**config.mk**
```make
export PLATFORM = asap7
export DESIGN_NAME = instr_fetch
export DESIGN_NICKNAME = d
export VERILOG_FILES = /design/src/rtl/fetch_pkg.sv /design/src/rtl/instr_fifo.sv /design/src/rtl/instr_fetch.sv
export SDC_FILE = /design/constraint.sdc
export NUM_CORES = 1
export LEC_CHECK = 0
export ABC_AREA = 1
export BUFFER_PORTS_ARGS = -buffer_cell BUFx2_ASAP7_75t_R
export CORE_ASPECT_RATIO = 0.75
export CORE_MARGIN = 3
export CORE_UTILIZATION = 45
export CORNER = BC
export DETAILED_ROUTE_END_ITERATION = 12
export GPL_TIMING_DRIVEN = 0
export PLACE_DENSITY = 0.67
export RECOVER_POWER = 100
export SLEW_MARGIN = 15
export SYNTH_ARGS = -nofsm -noshare
export SYNTH_HDL_FRONTEND = slang
export SYNTH_SLANG_ARGS = --single-unit
export TNS_END_PERCENT = 20
```
**constraint.sdc**
```tcl
# times in ps, capacitances in fF
create_clock -name clk -period 216 [get_ports clk]
set_input_delay 32.4 -clock clk [delete_from_list [all_inputs] [get_ports clk]]
set_output_delay 32.4 -clock clk [all_outputs]
set_load 1 [all_outputs]
```
**src/rtl/fetch_pkg.sv**
```systemverilog
// ============================================================================
// Module   : fetch_pkg
// Purpose  : Shared types and constants for the instruction fetch stage.
// Revision : 1.0 - initial release
// ============================================================================
`default_nettype none

package fetch_pkg;

  localparam int BUS_W   = 32;
  localparam int PC_W    = 32;
  localparam int PC_INCR = 4;

  typedef enum logic [1:0] {
    IDLE = 2'd0,
    REQ  = 2'd1,
    WAIT = 2'd2
  } fetch_state_t;

  typedef struct packed {
    logic [BUS_W-1:0] instr;
    logic [PC_W-1:0]  pc;
  } fetch_entry_t;

  localparam int ENTRY_W = $bits(fetch_entry_t);

endpackage

`default_nettype wire

```
**src/rtl/instr_fifo.sv**
```systemverilog
// ============================================================================
// Module   : instr_fifo
// Purpose  : Synchronous FIFO of fetched instructions with flush.
// Revision : 1.0 - initial release
// ============================================================================
`default_nettype none

module instr_fifo
  import fetch_pkg::*;
#(
  parameter int DEPTH = 4,
  parameter int CNT_W = $clog2(DEPTH) + 1
) (
  input  logic               clk,
  input  logic               rst_n,
  input  logic               push,
  input  logic [ENTRY_W-1:0] wdata,
  input  logic               pop,
  input  logic               flush,
  output logic [ENTRY_W-1:0] head,
  output logic [CNT_W-1:0]   count,
  output logic               full,
  output logic               empty
);

  localparam int PTR_W = $clog2(DEPTH);

  logic [ENTRY_W-1:0] r_mem [DEPTH];
  logic [PTR_W-1:0]   r_wr_ptr;
  logic [PTR_W-1:0]   r_rd_ptr;
  logic [CNT_W-1:0]   r_count;
  logic               w_do_push;
  logic               w_do_pop;

  assign empty     = (r_count == '0);
  assign full      = (r_count == CNT_W'(DEPTH));
  assign count     = r_count;
  assign head      = r_mem[r_rd_ptr];
  assign w_do_push = push && !flush;
  assign w_do_pop  = pop && !flush && !empty;

  always_ff @(posedge clk) begin
    if (w_do_push) begin
      r_mem[r_wr_ptr] <= wdata;
    end
  end

  // Pointers wrap naturally because DEPTH is a power of two.
  always_ff @(posedge clk) begin
    if (!rst_n || flush) begin
      r_wr_ptr <= '0;
      r_rd_ptr <= '0;
      r_count  <= '0;
    end else begin
      if (w_do_push) begin
        r_wr_ptr <= r_wr_ptr + 1'b1;
      end
      if (w_do_pop) begin
        r_rd_ptr <= r_rd_ptr + 1'b1;
      end
      r_count <= r_count + CNT_W'(w_do_push) - CNT_W'(w_do_pop);
    end
  end

endmodule

`default_nettype wire

```
**src/rtl/instr_fetch.sv**
```systemverilog
// ============================================================================
// Module   : instr_fetch
// Purpose  : Fetch stage: one outstanding imem read, buffered for the decoder.
// Revision : 1.0 - initial release
// ============================================================================
`default_nettype none

module instr_fetch
  import fetch_pkg::*;
#(
  parameter int                  BUS_WIDTH  = BUS_W,
  parameter int                  PC_WIDTH   = PC_W,
  parameter int                  FIFO_DEPTH = 4,
  parameter logic [PC_WIDTH-1:0] RESET_PC   = '0
) (
  input  logic                 clk,
  input  logic                 rst_n,
  output logic                 imem_req,
  output logic [PC_WIDTH-1:0]  imem_addr,
  input  logic [BUS_WIDTH-1:0] imem_rdata,
  input  logic                 imem_rvalid,
  input  logic                 redirect_valid,
  input  logic [PC_WIDTH-1:0]  redirect_pc,
  input  logic                 halt,
  output logic                 instr_valid,
  output logic [BUS_WIDTH-1:0] instr,
  output logic [PC_WIDTH-1:0]  instr_pc,
  input  logic                 next_instr
);

  localparam int CNT_W = $clog2(FIFO_DEPTH) + 1;

  fetch_state_t       r_state;
  fetch_state_t       w_state_next;
  logic [PC_WIDTH-1:0] r_pc;
  logic [PC_WIDTH-1:0] w_pc_next;
  logic [PC_WIDTH-1:0] r_req_pc;
  logic               r_discard;
  logic               w_discard_next;
  logic               w_push;
  logic               w_pop;
  logic               w_full;
  logic               w_empty;
  logic               w_room;
  logic [CNT_W-1:0]   w_count;
  logic [ENTRY_W-1:0] w_head_bits;
  fetch_entry_t       w_head;
  fetch_entry_t       w_wr_entry;

  // The in-flight request reserves a slot, so a response can always be pushed.
  assign w_room = (w_count + CNT_W'(r_state == WAIT)) < CNT_W'(FIFO_DEPTH);
  assign w_pop  = next_instr && !redirect_valid;

  always_comb begin
    w_state_next   = r_state;
    w_pc_next      = r_pc;
    w_discard_next = r_discard;
    w_push         = 1'b0;
    imem_req       = 1'b0;
    case (r_state)
      IDLE: begin
        if (!halt && !redirect_valid && w_room) begin
          w_state_next = REQ;
        end
      end
      REQ: begin
        imem_req     = 1'b1;
        w_pc_next    = r_pc + PC_WIDTH'(PC_INCR);
        w_state_next = WAIT;
      end
      WAIT: begin
        if (imem_rvalid) begin
          w_state_next   = IDLE;
          w_discard_next = 1'b0;
          w_push         = !r_discard && !redirect_valid && (!w_full || w_pop);
        end
      end
      default: w_state_next = IDLE;
    endcase
    // A request already on the bus cannot be cancelled, only its data dropped.
    if (redirect_valid) begin
      w_pc_next = redirect_pc & ~PC_WIDTH'(3);
      if (r_state == REQ || (r_state == WAIT && !imem_rvalid)) begin
        w_discard_next = 1'b1;
      end
    end
  end

  always_ff @(posedge clk) begin
    if (!rst_n) begin
      r_state   <= IDLE;
      r_pc      <= RESET_PC;
      r_req_pc  <= RESET_PC;
      r_discard <= 1'b0;
    end else begin
      r_state   <= w_state_next;
      r_pc      <= w_pc_next;
      r_discard <= w_discard_next;
      if (r_state == REQ) begin
        r_req_pc <= r_pc;
      end
    end
  end

  assign w_wr_entry = '{instr: imem_rdata, pc: r_req_pc};

  instr_fifo #(
    .DEPTH (FIFO_DEPTH),
    .CNT_W (CNT_W)
  ) u_fifo (
    .clk   (clk),
    .rst_n (rst_n),
    .push  (w_push),
    .wdata (w_wr_entry),
    .pop   (w_pop),
    .flush (redirect_valid),
    .head  (w_head_bits),
    .count (w_count),
    .full  (w_full),
    .empty (w_empty)
  );

  assign w_head      = fetch_entry_t'(w_head_bits);
  assign imem_addr   = r_pc;
  assign instr_valid = !w_empty;
  assign instr       = w_empty ? '0 : w_head.instr;
  assign instr_pc    = w_empty ? '0 : w_head.pc;

endmodule

`default_nettype wire
```
After elaboration in Yosys (flattened, before gate mapping)
Memories as Yosys holds them, arrays and structs flattened. A register that Yosys moved wholly into a read port is not among the register bits.
Cells that the tools add are included.
{ "classes": {"addsub": 6, "multipliers": 0, "n_div": 0, "n_lt_le_gt_ge": 1, "eq_ne": 5, "shifts": 0, "mux": 18, "bitwise_logic": 1, "n_reduce_logical": 24} }
{ "op_table": {"columns": ["operator", "n"], "rows": [
  ["$mux W32", 4],
  ["$add A32 B3 Y32 const B", 1],
  ["$logic_and A1 B1 Y1", 9],
  ["$mux W1", 9],
  ["$mux W2", 4],
  ["$logic_not A1 Y1", 7],
  ["$add A3 B1 Y3", 2],
  ["$pmux W2 S3", 1],
  ["$add A2 B1 Y2 const B", 2],
  ["$ne A2 B2 Y1 const B", 2],
  ["$eq A3 B3 Y1 const B", 1],
  ["$logic_not A3 Y1", 1],
  ["$logic_or A1 B1 Y1", 3],
  ["$lt A3 B3 Y1 const B", 1],
  ["$sub A3 B1 Y3", 1],
  ["$eq A2 B1 Y1 const B", 1],
  ["$eq A2 B2 Y1 const B", 1],
  ["$logic_not A2 Y1", 1],
  ["$reduce_and A2 Y1", 1],
  ["$reduce_bool A2 Y1", 1],
  ["$reduce_or A2 Y1", 1],
  ["$not A1 Y1", 1]
]} }
{ "word_totals": {"register_bits": 74, "latch_bits": 0, "mem_bits_rw": 256, "romBits": 0, "output_inout_bits": 98, "memories": 1} }
{ "memory_table": {"columns": ["memory", "depth", "word_bits", "rd", "rd_ports_with_merged_regs", "write_ports", "line_no", "text"], "rows": [
  ["u_fifo.r_mem", 4, 64, 1, 1, 1, "instr_fifo.sv:28", "logic [ENTRY_W-1:0] r_mem [DEPTH];"]
]} }

Longest topological paths before layout
Gate-level depths: netlist of run 1.
{ "depth": {"depth_word": 9, "depth_mapped": 10} }

Cells and area by module
Synthesis of run 1 repeated with hierarchy kept, for this count alone.
{ "unflattened": {"cells_unflattened": 1781, "area_unflattened_um2": 229.445} }
{ "by_module_without_submodules": {"columns": ["mod", "n_inst", "cells_each", "area_per_inst_um2"], "rows": [
  ["instr_fifo", 1, 1252, 168.691],
  ["instr_fetch", 1, 529, 60.755]
]} }

Worst setup path after synthesis of run 1
Ideal clock, no wire load.
{ "synth_timing": {"path_kind": "register to register", "startpoint": "register u_fifo.r_count[1] (netlist: u_fifo.count[1])", "endpoint": "register u_fifo.r_count[1] (netlist: u_fifo.count[1])", "arrival_ps": 223.6, "required_time_ps": 200.7, "path_slack_ps": -22.9, "path_stages_with_launch": 10, "n_path_buf": 1, "synth_period_minus_slack_ps": 238.9, "path_cell_list": "DFFHQNx1 > AND3x1 > BUFx2 > INVx2 > AND3x1 > XNOR2x2 > AND2x2 > FAx1 > INVx1 > AND3x1"} }
{ "synth_between": {"elab_cells_between_ends": 12, "classes_between": "add/sub: 2; eq/ne: 1; mux: 2; reduce/logical: 7"} }
{ "synth_lines": {"columns": ["element", "line_no", "text"], "rows": [
  ["from (decl)", "instr_fifo.sv:31", "logic [CNT_W-1:0] r_count;"],
  ["from (signal assigned)", "instr_fifo.sv:61", "r_count <= r_count + CNT_W'(w_do_push) - CNT_W'(w_do_pop);"],
  ["$logic_not A3 Y1", "instr_fifo.sv:35", "assign empty = (r_count == '0);"],
  ["$logic_not A1 Y1", null, null],
  ["named net instr_valid", "instr_fetch.sv:25", "output logic instr_valid,"],
  ["$logic_and A1 B1 Y1", "instr_fifo.sv:40", "assign w_do_pop = pop && !flush && !empty;"],
  ["$sub A3 B1 Y3", "instr_fifo.sv:61", null]
]} }
The timed path passes the listed nets, and every way through them passes these cells.
A chain may end at the register's enable or synchronous reset.

==> results of run 1 <==
worst register-to-register path, delay by kind of cell, from the launching register on:
| kind | cells | stage delay, ps |
|---|---|---|
| compound gates | 1 | 16 |
| fa+ha+maj | 1 | 17 |
| buf+inv | 1 | 34 |
| flops | 1 | 52 |
| simple gates | 5 | 126 |
registers in the layout, indices dropped and copies added, names as in the netlist, named ones only:
register and count:
r_state 2, r_discard 1, u_fifo.r_rd_ptr 2, u_fifo.r_mem 248, u_fifo.r_wr_ptr 2, imem_addr 30
u_fifo.count 3, r_req_pc 30
cell usage in the layout (no fill, tap or decap), types with 12 or more instances in the layout:
| cell type | netlist | final |
|---|---|---|
| BUFx2 | 112 | 328 |
| AND3x1 | 13 | 13 |
| OAI21x1 | 140 | 140 |
| DFFHQNx1 | 320 | 319 |
| BUFx4f | 0 | 14 |
| NAND2x1 | 51 | 51 |
| OA21x2 | 80 | 80 |
| BUFx16f | 0 | 14 |
| BUFx3 | 33 | 73 |
| AO21x1 | 379 | 379 |
| INVx1 | 242 | 237 |
| NOR2x1 | 175 | 173 |
| NOR3x1 | 127 | 128 |
| AOI21x1 | 209 | 209 |
| AOI22x1 | 16 | 16 |
| NAND3x1 | 13 | 12 |
| BUFx6f | 17 | 33 |
kinds of logic after synthesis:
| group | count (synthesis) | share of synthesized area, % |
|---|---|---|
| compound gates | 836 | 34.13 |
| xor+xnor | 4 | 0.2549 |
| fa+ha+maj | 1 | 0.08111 |
| buf+inv | 409 | 9.745 |
| flops | 320 | 37.08 |
| other cells | 1 | 0.01738 |
| simple gates | 408 | 18.70 |
area by class of cell:
class,instances,area share [%]
Buffer,163,5.600
Clock buffer,22,2.210
Clock inverter,5,0.1261
Inverter,245,3.814
Multi-Input combinational cell,1249,46.35
Sequential cell,320,32.29
Tap cell,186,1.877
Tie cell,4,0.06054
Timing Repair Buffer,292,7.643
Timing Repair inverter,1,0.03027
repair_timing:
action,CTS,global route
hold buffers,125,1
hold endpoints to repair,161,1
setup buffers,2,0
gates resized for setup,124,37
pin swaps,15,10
gates cloned,5,0
setup endpoints to repair,200,289
where the power goes:
group / switching [W] / internal [W]
combinational: 0.000484 / 0.000478
clock: 0.000795 / 0.000853
sequential: 0.000118 / 0.00252
total: 0.00140 / 0.00385
per-layer routing:
| metal | part of all wire, % | GRT usage (%) | up-vias |
|---|---|---|---|
| M6 | 0 | 0 | 0 |
| M3 | 46 | 17.27 | 1158 |
| M5 | 4.0 | 2.080 | 2 |
| M1 | - | - | 7190 |
| M2 | 39 | 21.02 | 10440 |
| M4 | 11 | 2.714 | 172 |
| M7 | 0 | 0 | - |
through the flow:
stage / setup slack [ps] / hold slack [ps] / TNS (ps)
CTS: -50.71 / 0.02780 / -3089
floorplan: -8.960 / 35.06 / -16.27
global route: -60.49 / 1.505 / -5957
detailed placement: -26.86 / 39.67 / -2213
finish: -49.29 / 3.461 / -3822
global placement: -24.46 / 39.45 / -1852
path summary, 6_finish.rpt:
| kind | startpoint | to | slack, ps | cells past startpoint |
|---|---|---|---|---|
| worst max-delay path | flop | instr_pc[13] | -49 | 7 |
| worst min-delay path | redirect_valid | u_fifo.count[1] | 3 | 4 |
| worst max register to register | r_state[1] | u_fifo.count[2] | -39 | 8 |
| worst min register to register | r_req_pc[13] | u_fifo.r_mem[3][13] | 35 | 1 |
==> impl_results.md, run 1 <==
* Outcome: finished, violations left
* Violated checks: negative setup slack
* Area leader, netlist: DFFHQNx1
* Static Leak at 181.1 nW
* CP Capture Type: output port
* Peak supply drop at 8720 uV
* CP dominant cell by count: AO21x1
* Worst-margin pin slew at 78.02 ps
* Root Driver: BUFx8
* Post-synthesis cell count at 1979
* Initial core utilization at 46.19%
* DRT M2 WL at 2638 um
* Top_reg_cell synth: DFFHQNx1
* Ys Warns at 1
* First-pass GRT wire length at between 9000 and 10000 um
* Post-Route WL at between 6000 and 7000 um
* Data arrival, critical path at approximately 230 ps
* Total Nets Final at between 2k and 2.5k
* FP Rows at 74
* Count leader, synth: AO21x1
* WL M3 at 3104 um
* Die Span Y at between 20 and 30 um
* Syn avg cell area at between 0.1 and 0.15 sq um
* DP Area at 269.1 sq um
* Finished Layout Cells at 2487
* Crit Path Category: reg2out
* Synth cell types at 38
* Initial DRC count at 283
* Final Power at 0.005249 W
* Synthesized flop and latch total at 320
* Routability Congestion at 0.5915
* DR WL M4 at 727 um
* Critical Path RT at 184 ps
* Unrepaired setup endpoints after global routing: yes
* CP max stage cell: DFFHQNx1
* Design Area, Final at 289.0 sq um
* Vias at ~19k
* Ports at 168
* Rel. slew slack at 75.62%
* Worst-path clk slew at 14 ps
* Most frequent cells after synthesis: 379 x AO21x1, 320 x DFFHQNx1, 242 x INVx1
* Port Buf Inserts at 160
* Hpwl dp at 5096 um
* Power Density at 18160 nW/um^2
* Final worst slack at -49.29 ps
* Drt pass-1 iters at 4
* TritonCTS clock tree: built
* Final setup violation count at 163
* Deepest clock path buffer count at 3
* Die area at 882.0 sq um
* Largest net degree at the start of global routing at 27
* Post-route clock period utilization at 122.8%
* Vias in the first global route at 17.41k
* DRC Markers at 0
* Min Tclk post-route at between 200 and 300 ps
* Number of fill cells in the layout at 2919
* CTS H-tree depth at 1
* Critical-path maximum fanout at 6
* Post-route ant nets at 0
* Die Wd at between 30 and 40 um
* Buf+Inv Stages, Crit Path at 4
* Ant diodes at 0
* Storage cell area at 93.33 sq um
* Area of the multi-input gates at around 130 sq um
* Seq/Total Area, Yosys at 37.08%
* CTS Sinks at 320
* Crit-path cells: BUFx6f -> INVx8 -> BUFx12f -> AO21x1 -> AO21x1 -> AOI21x1 -> BUFx3
* Cts bufs inserted at 17
* GRT Util Overall at 8.873%
* Largest stage delay, worst path at 42 ps
* CP startpoint kind: flop
* Asr flop ratio synth at 0%
* Maximum clock rate at 3769 MHz
* CP top delay family: buffers and inverters
* Share of layout cells above drive strength 1 at 26.25%
* Area share of the largest cell type after synthesis at 37.08%
* Fin Clk Skew at 7.666 ps
* Dpl cells at 2328
* Synth top area cells: DFFHQNx1 37%, AO21x1 13%, AOI21x1 9.7%
* Worst skew pair latency at roughly 70 ps
* Maxcap violations at 0
* Final slew viol count at 0
* Final design utilization at between 50% and 60%
* GRT overflow at 0
* DR vias/cell at about 7.6
* Hold Vio Cnt, Final at 0
* Synth Cell Area at 251.7 sq um
* Hold WC Path Type: in2reg
* Wire per inst at 2.710 um
* Core Region at 544.9 sq um
* Synthesis-to-finish area growth at 14.84%
Power figures use the tool's default switching activity.
==> run 2: changes to the inputs <==
--- a/config.mk
+++ b/config.mk
@@ -11,9 +11,10 @@
 export CORE_MARGIN = 3
 export CORE_UTILIZATION = 45
 export CORNER = BC
+export CTS_CLUSTER_DIAMETER = 25
 export DETAILED_ROUTE_END_ITERATION = 12
 export GPL_TIMING_DRIVEN = 0
-export PLACE_DENSITY = 0.67
+export PLACE_DENSITY = 0.65
 export RECOVER_POWER = 100
 export SLEW_MARGIN = 15
 export SYNTH_ARGS = -nofsm -noshare
==> run 2 against run 1 <==
Net effect: sequential power barely moved; cell count rose by 0.76%; clock power rose by 9.7%; hold slack got worse by 0.42 ps; the run still ends with negative setup slack unresolved; count of clock-buffer cells in the layout rose by 4; power rose by 3.3%; cell area rose by 1.3%; largest power group unchanged; first-iteration DRC count fell by 2.8%; sequential cell count did not move; via count rose by 0.37%; core utilization rose by 0.67 points; setup slack got worse by 6.6 ps.
==> impl_results.md, run 2 (synthesis gave the netlist of run 1 again) <==
* Initial core utilization at between 40% and 50%
* Sequential power share at 48.7%
* Min Tclk post-route at ~270 ps
* Max reg flops at 248
* Worst-margin pin slew at 82.77 ps
* Area of the multi-input gates at between 100 and 150 sq um
* Ports at 168
* Violated checks: negative setup slack
* CP startpoint kind: flop
* First-pass GRT wire length at 9953 um
* Rel. slew slack at 74.13%
* Maximum clock rate at 3677 MHz
* Outcome: finished, violations left
* TNS Setup at -6391 ps
* Wire per inst at 2.724 um
* Design Area, Final at 292.7 sq um
* Critical Path RT at between 150 and 200 ps
* Most frequent cells in the layout: 379 x AO21x1, 350 x BUFx2, 319 x DFFHQNx1
* Maxcap violations at 0
* Cts bufs inserted at 18
* Number of fill cells in the layout at 2949
* Sw Ratio at 26.58%
* Crit Path Category: reg2out
* Combinational share of power at 17.8%
* CP max stage cell: DFFHQNx1
* Hold Vio Cnt, Final at 0
* Post-Route WL at 6827 um
* Worst skew pair latency at roughly 70 ps
* Net Switching at 0.001441 W
* Unrepaired setup endpoints after global routing: yes
* Core Region at 544.9 sq um
* Die Wd at 33.31 um
* CP Capture Type: output port
* Final worst slack at -55.94 ps
* Share of layout cells above drive strength 1 at 26.77%
* Peak supply drop at 10050 uV
* Final slew viol count at 0
* Deepest clock path buffer count at 3
* Clock network fraction of design power at 33.5%
* Storage cell area at 93.33 sq um
* DP Area at 269.1 sq um
* Most flops, register: u_fifo.r_mem
* DR vias/cell at 7.596
* GRT overflow at 0
* Commonest non-fill, non-tap cell in the layout: AO21x1
* DRC Markers at 0
* Root Driver: BUFx8
* Post-route ant nets at 0
* WL M3 at 3148 um
* Post-route clock period utilization at 125.9%
* Hpwl dp at roughly 5100 um
* Crit-path cells: BUFx6f -> INVx8 -> BUFx6f -> AO21x1 -> AO21x1 -> AOI21x1 -> BUFx2
* Power Density at 18520 nW/um^2
* Largest stage delay, worst path at approximately 40 ps
* GRT Util Overall at under 10%
* Routability Congestion at approximately 0.59
* Port Buf Inserts at 160
* Initial DRC count at 275
* Vias in the first global route at 17.30k
* CTS Sinks at 320
* TritonCTS clock tree: built
* Data arrival, critical path at 240 ps
* Worst-path clk slew at roughly 16 ps
* CTS H-tree depth at 1
* Pint at 0.003979 W
* Die Span Y at 26.48 um
* Largest net degree at the start of global routing at 27
* Static Leak at about 190 nW
* DR WL M4 at 664 um
* Hold WC Path Type: in2reg
* Final setup violation count at 328
* FP Rows at 74
* Critical-path maximum fanout at 10
* Synthesis-to-finish area growth at 16.29%
* Ant diodes at 0
* Die area at between 800 and 900 sq um
* Drt pass-1 iters at 5
* Vias at 19.04k
* Fin Clk Skew at 9.069 ps
* Total Nets Final at between 2k and 2.5k
* DRT M2 WL at 2794 um
run 2: changes by cell type in the layout (fill, tap and decap cells not counted), sizes merged:
cell | previous run | this run
BUF | 477 | 497
INV | 251 | 249
CKINVDC | 0 | 1
run 2: power groups by stage:
stage / Clock (W) / Sequential (W) / Combinational, W
2_1_floorplan: 0 / 0.00271 / 0.000781
3_3_place_gp: 0 / 0.00272 / 0.000897
3_5_place_dp: 0 / 0.00272 / 0.000907
4_1_cts: 0.00182 / 0.00264 / 0.000965
5_1_grt: 0.00188 / 0.00265 / 0.00101
6_report: 0.00181 / 0.00264 / 0.000966
run 2: area by class of cell:
cell class,instances,area share (%)
clock buffers,26,2.511
repair buffers,307,7.887
inverters,245,3.771
plain buffers,164,5.988
well taps,186,1.853
repair inverters,2,0.06477
tie cells,4,0.05978
multi-input cells,1249,45.77
clock inverters,3,0.2043
flip-flops and latches,320,31.89
run 2: critical path, delay by kind of cell (launching register included):
kind                   cells  cell delay, ps
buffers and inverters      4              67
AO/OA/AOI/OAI              3              45
flip-flops                 1              40
run 2: metal layers:
| layer | up-vias | global-route usage, % | part of all wire, % |
|---|---|---|---|
| M6 | 0 | 0 | 0.015 |
| M2 | 10550 | 21.53 | 41 |
| M5 | 2 | 1.665 | 3.2 |
| M3 | 1101 | 17.46 | 46 |
| M4 | 153 | 2.318 | 9.7 |
| M1 | 7227 | - | - |
| M7 | - | 0 | 0 |
run 2: repair_timing:
| action | in CTS | in global routing |
|---|---|---|
| endpoints found under the hold margin | 161 | 1 |
| gates resized for setup | 83 | 96 |
| pin swaps | 1 | 20 |
| setup buffers | 1 | 10 |
| gates cloned | 0 | 5 |
| setup endpoints to repair | 221 | 260 |
| hold buffers | 132 | 1 |
run 2: path summary, 6_finish.rpt:
check             depth (start not counted)  slack (ps)                   to             from
setup / recovery                          7         -56            instr[11]             flop
hold / removal                            5           3        imem_addr[22]  redirect_pc[22]
setup reg to reg                          9         -36      u_fifo.count[2]       r_state[0]
hold reg to reg                           1          35  u_fifo.r_mem[3][15]     r_req_pc[15]
run 2: metrics by stage:
stage	util (%)	cells	power (W)	setup WS (ps)	hold WS, ps
2_1_floorplan	-	1982	0.003487	-8.960	35.06
3_3_place_gp	49.40	2328	0.003614	-26.92	39.38
3_5_place_dp	49.40	2328	0.003627	-27.69	39.43
4_1_cts	53.02	2490	0.005430	-54.27	0.05944
5_1_grt	53.71	2506	0.005540	-62.41	0.1060
6_report	53.71	2506	0.005420	-55.94	3.045
==> run 3: changes to the inputs <==
--- a/config.mk
+++ b/config.mk
@@ -9,12 +9,12 @@
 export BUFFER_PORTS_ARGS = -buffer_cell BUFx2_ASAP7_75t_R
 export CORE_ASPECT_RATIO = 0.75
 export CORE_MARGIN = 3
-export CORE_UTILIZATION = 45
+export CORE_UTILIZATION = 55
 export CORNER = BC
 export CTS_CLUSTER_DIAMETER = 25
 export DETAILED_ROUTE_END_ITERATION = 12
 export GPL_TIMING_DRIVEN = 0
-export PLACE_DENSITY = 0.65
+export PLACE_DENSITY = 0.77
 export RECOVER_POWER = 100
 export SLEW_MARGIN = 15
 export SYNTH_ARGS = -nofsm -noshare
==> run 3 against run 2 <==
Net effect: the flow still finishes with violations (negative setup slack); core utilization is 11 points higher; clock skew about the same; sequential cell count is the same; setup slack better by 3.9 ps; sequential power hardly changed; cell count fell by 2.4%; critical path type unchanged; largest power group unchanged.
==> impl_results.md, run 3 (synthesis gave the netlist of run 1 again) <==
* Cts bufs inserted at 17
* Sequential power share at 50.0%
* Maxcap violations at 0
* Critical-path maximum fanout at 10
* Dpl cells at 2276
* Maximum clock rate at 3731 MHz
* Post-Route WL at 6418 um
* Post-route clock period utilization at 124.1%
* Most frequent cells in the layout: 379 x AO21x1, 357 x BUFx2, 319 x DFFHQNx1
* Combinational share of power at 18.2%
* Routability Congestion at 0.5925
* Final setup violation count at 323
* Hpwl dp at 4840 um
* Number of fill cells in the layout at between 2k and 2.5k
* Initial core utilization at 56.50%
* Hold Path Origin: imem_rdata[15]
* Hold Vio Cnt, Final at 0
* Deepest clock path buffer count at 3
* Critical Path RT at ~180 ps
* Finished Layout Cells at 2445
* Peak supply drop at 10270 uV
* Sw Ratio at 27.33%
* Share of layout cells above drive strength 1 at 26.48%
* Worst-path clk slew at 24 ps
* Unrepaired setup endpoints after global routing: yes
* TritonCTS clock tree: built
* Hold WC Path Type: in2reg
* Vias at 19.00k
* Power Density at 18270 nW/um^2
* First-pass GRT wire length at 9511 um
* Port Buf Inserts at 160
* Die Wd at 30.70 um
* Largest stage delay, worst path at ~40 ps
* Final worst slack at -52.01 ps
* Initial DRC count at 338
* CTS Sinks at 320
* CTS H-tree depth at 1
* Post-Place Worst Slack at -26.43 ps
* Worst R2R Start: u_fifo.count[1]
* Clock network fraction of design power at about a third
* Drt pass-1 iters at 4
* Die Span Y at 24.53 um
* Min Tclk post-route at approximately 270 ps
* Final slew viol count at 0
* Post-route ant nets at 0
* GRT Util Overall at roughly a tenth
* Outcome: finished, violations left
* Violated checks: negative setup slack
* Pint at about 0.0038 W
* Most flops, register: u_fifo.r_mem
* Wire per inst at approximately 2.6 um
* Rel. slew slack at around 77%
* Hold path depth at 5
* Reg2Reg Setup Slack at -45 ps
* Core Region at 445.4 sq um
* Ports at 168
* CP Capture Type: output port
* Static Leak at ~180 nW
* DRC Markers at 0
* Ant diodes at 0
* Fin Clk Skew at 9.101 ps
* Largest net degree at the start of global routing at 29
* Root Driver: BUFx8
* CP startpoint kind: flop
* Synthesis-to-finish area growth at 14.61%
* Data arrival, critical path at 236 ps
* CP max stage cell: DFFHQNx1
* Die area at 752.9 sq um
* Commonest non-fill, non-tap cell in the layout: AO21x1
* Crit Path Category: reg2out
* Worst skew pair latency at 70 ps
* FP Rows at 67
* DR vias/cell at 7.773
* Vias in the first global route at approximately 17k
* Crit-path cells: BUFx6f -> INVx5 -> BUFx12f -> BUFx4f -> AO21x1 -> AOI21x1 -> BUFx2
* Net Switching at 0.001440 W
* Max reg flops at 248
* Total Nets Final at 2371
* Worst r2r path cells at 10
* Worst-margin pin slew at around 75 ps
* GRT overflow at 0
[run 3: changes by cell type in the layout (fill, tap and decap cells not counted), sizes merged]
cell and change:
INV +2, CKINVDC +2, BUF -13
[run 3: metrics by stage]
stage	cell area (sq um)	power [W]	setup TNS, ps	utilization [%]	hold slack [ps]
finish	288.4	0.005271	-6085	64.75	2.287
global route	288.4	0.005386	-7656	64.75	0.01063
CTS	286.9	0.005276	-3056	64.40	0.03805
detailed placement	267.6	0.003622	-1476	60.08	39.26
global placement	267.6	0.003608	-1477	60.08	39.22
floorplan	252.1	0.003487	-16.27	-	35.06
[run 3: timing repair]
| action | CTS | global route |
|---|---|---|
| gates resized for setup | 78 | 60 |
| pin swaps | 1 | 5 |
| cloned | 0 | 4 |
| setup buffers | 0 | 1 |
| endpoints found under the hold margin | 161 | 0 |
| setup endpoints to repair | 173 | 235 |
| hold buffers | 134 | 0 |
[run 3: worst paths after layout]
path / to
worst max-delay path: instr_pc[10]
worst min-delay path: u_fifo.r_mem[0][47]
worst max register to register: u_fifo.count[2]
worst min register to register: u_fifo.r_mem[1][17]
[run 3: routing by layer]
metal / global-route usage [%] / vias up / wire length [um]
M1: - / 7208 / -
M2: 23.29 / 10350 / 2379
M3: 19.19 / 1245 / 3004
M4: 2.707 / 196 / 785
M5: 2.285 / 4 / 249
M6: 0 / 0 / 0
M7: 0 / - / 0
[run 3: power groups by stage]
| stage | combinational [W] | clock [W] | sequential (W) |
|---|---|---|---|
| global route | 0.00101 | 0.00173 | 0.00265 |
| floorplan | 0.000781 | 0 | 0.00271 |
| CTS | 0.000961 | 0.00167 | 0.00264 |
| detailed placement | 0.000903 | 0 | 0.00272 |
| global placement | 0.000891 | 0 | 0.00272 |
| finish | 0.000961 | 0.00167 | 0.00264 |
[run 3: final cells by class]
class | instances | area [sq um] | share of cell area (%)
multi-input combinational | 1249 | 133.8 | 46.40
sequential | 320 | 93.33 | 32.36
timing repair buffer | 298 | 22.05 | 7.643
buffer | 164 | 16.49 | 5.717
inverter | 245 | 10.96 | 3.801
clock buffer | 22 | 6.109 | 2.118
tap | 134 | 3.907 | 1.355
clock inverter | 8 | 1.502 | 0.5206
tie | 4 | 0.1750 | 0.06066
timing repair inverter | 1 | 0.08748 | 0.03033
[run 3: worst max-delay path: cells and delay by family, from the launching register on]
kind / cells / cell delay [ps]
AOI/OAI and AO/OA: 2 / 31
buffers and inverters: 5 / 84
DFF: 1 / 40
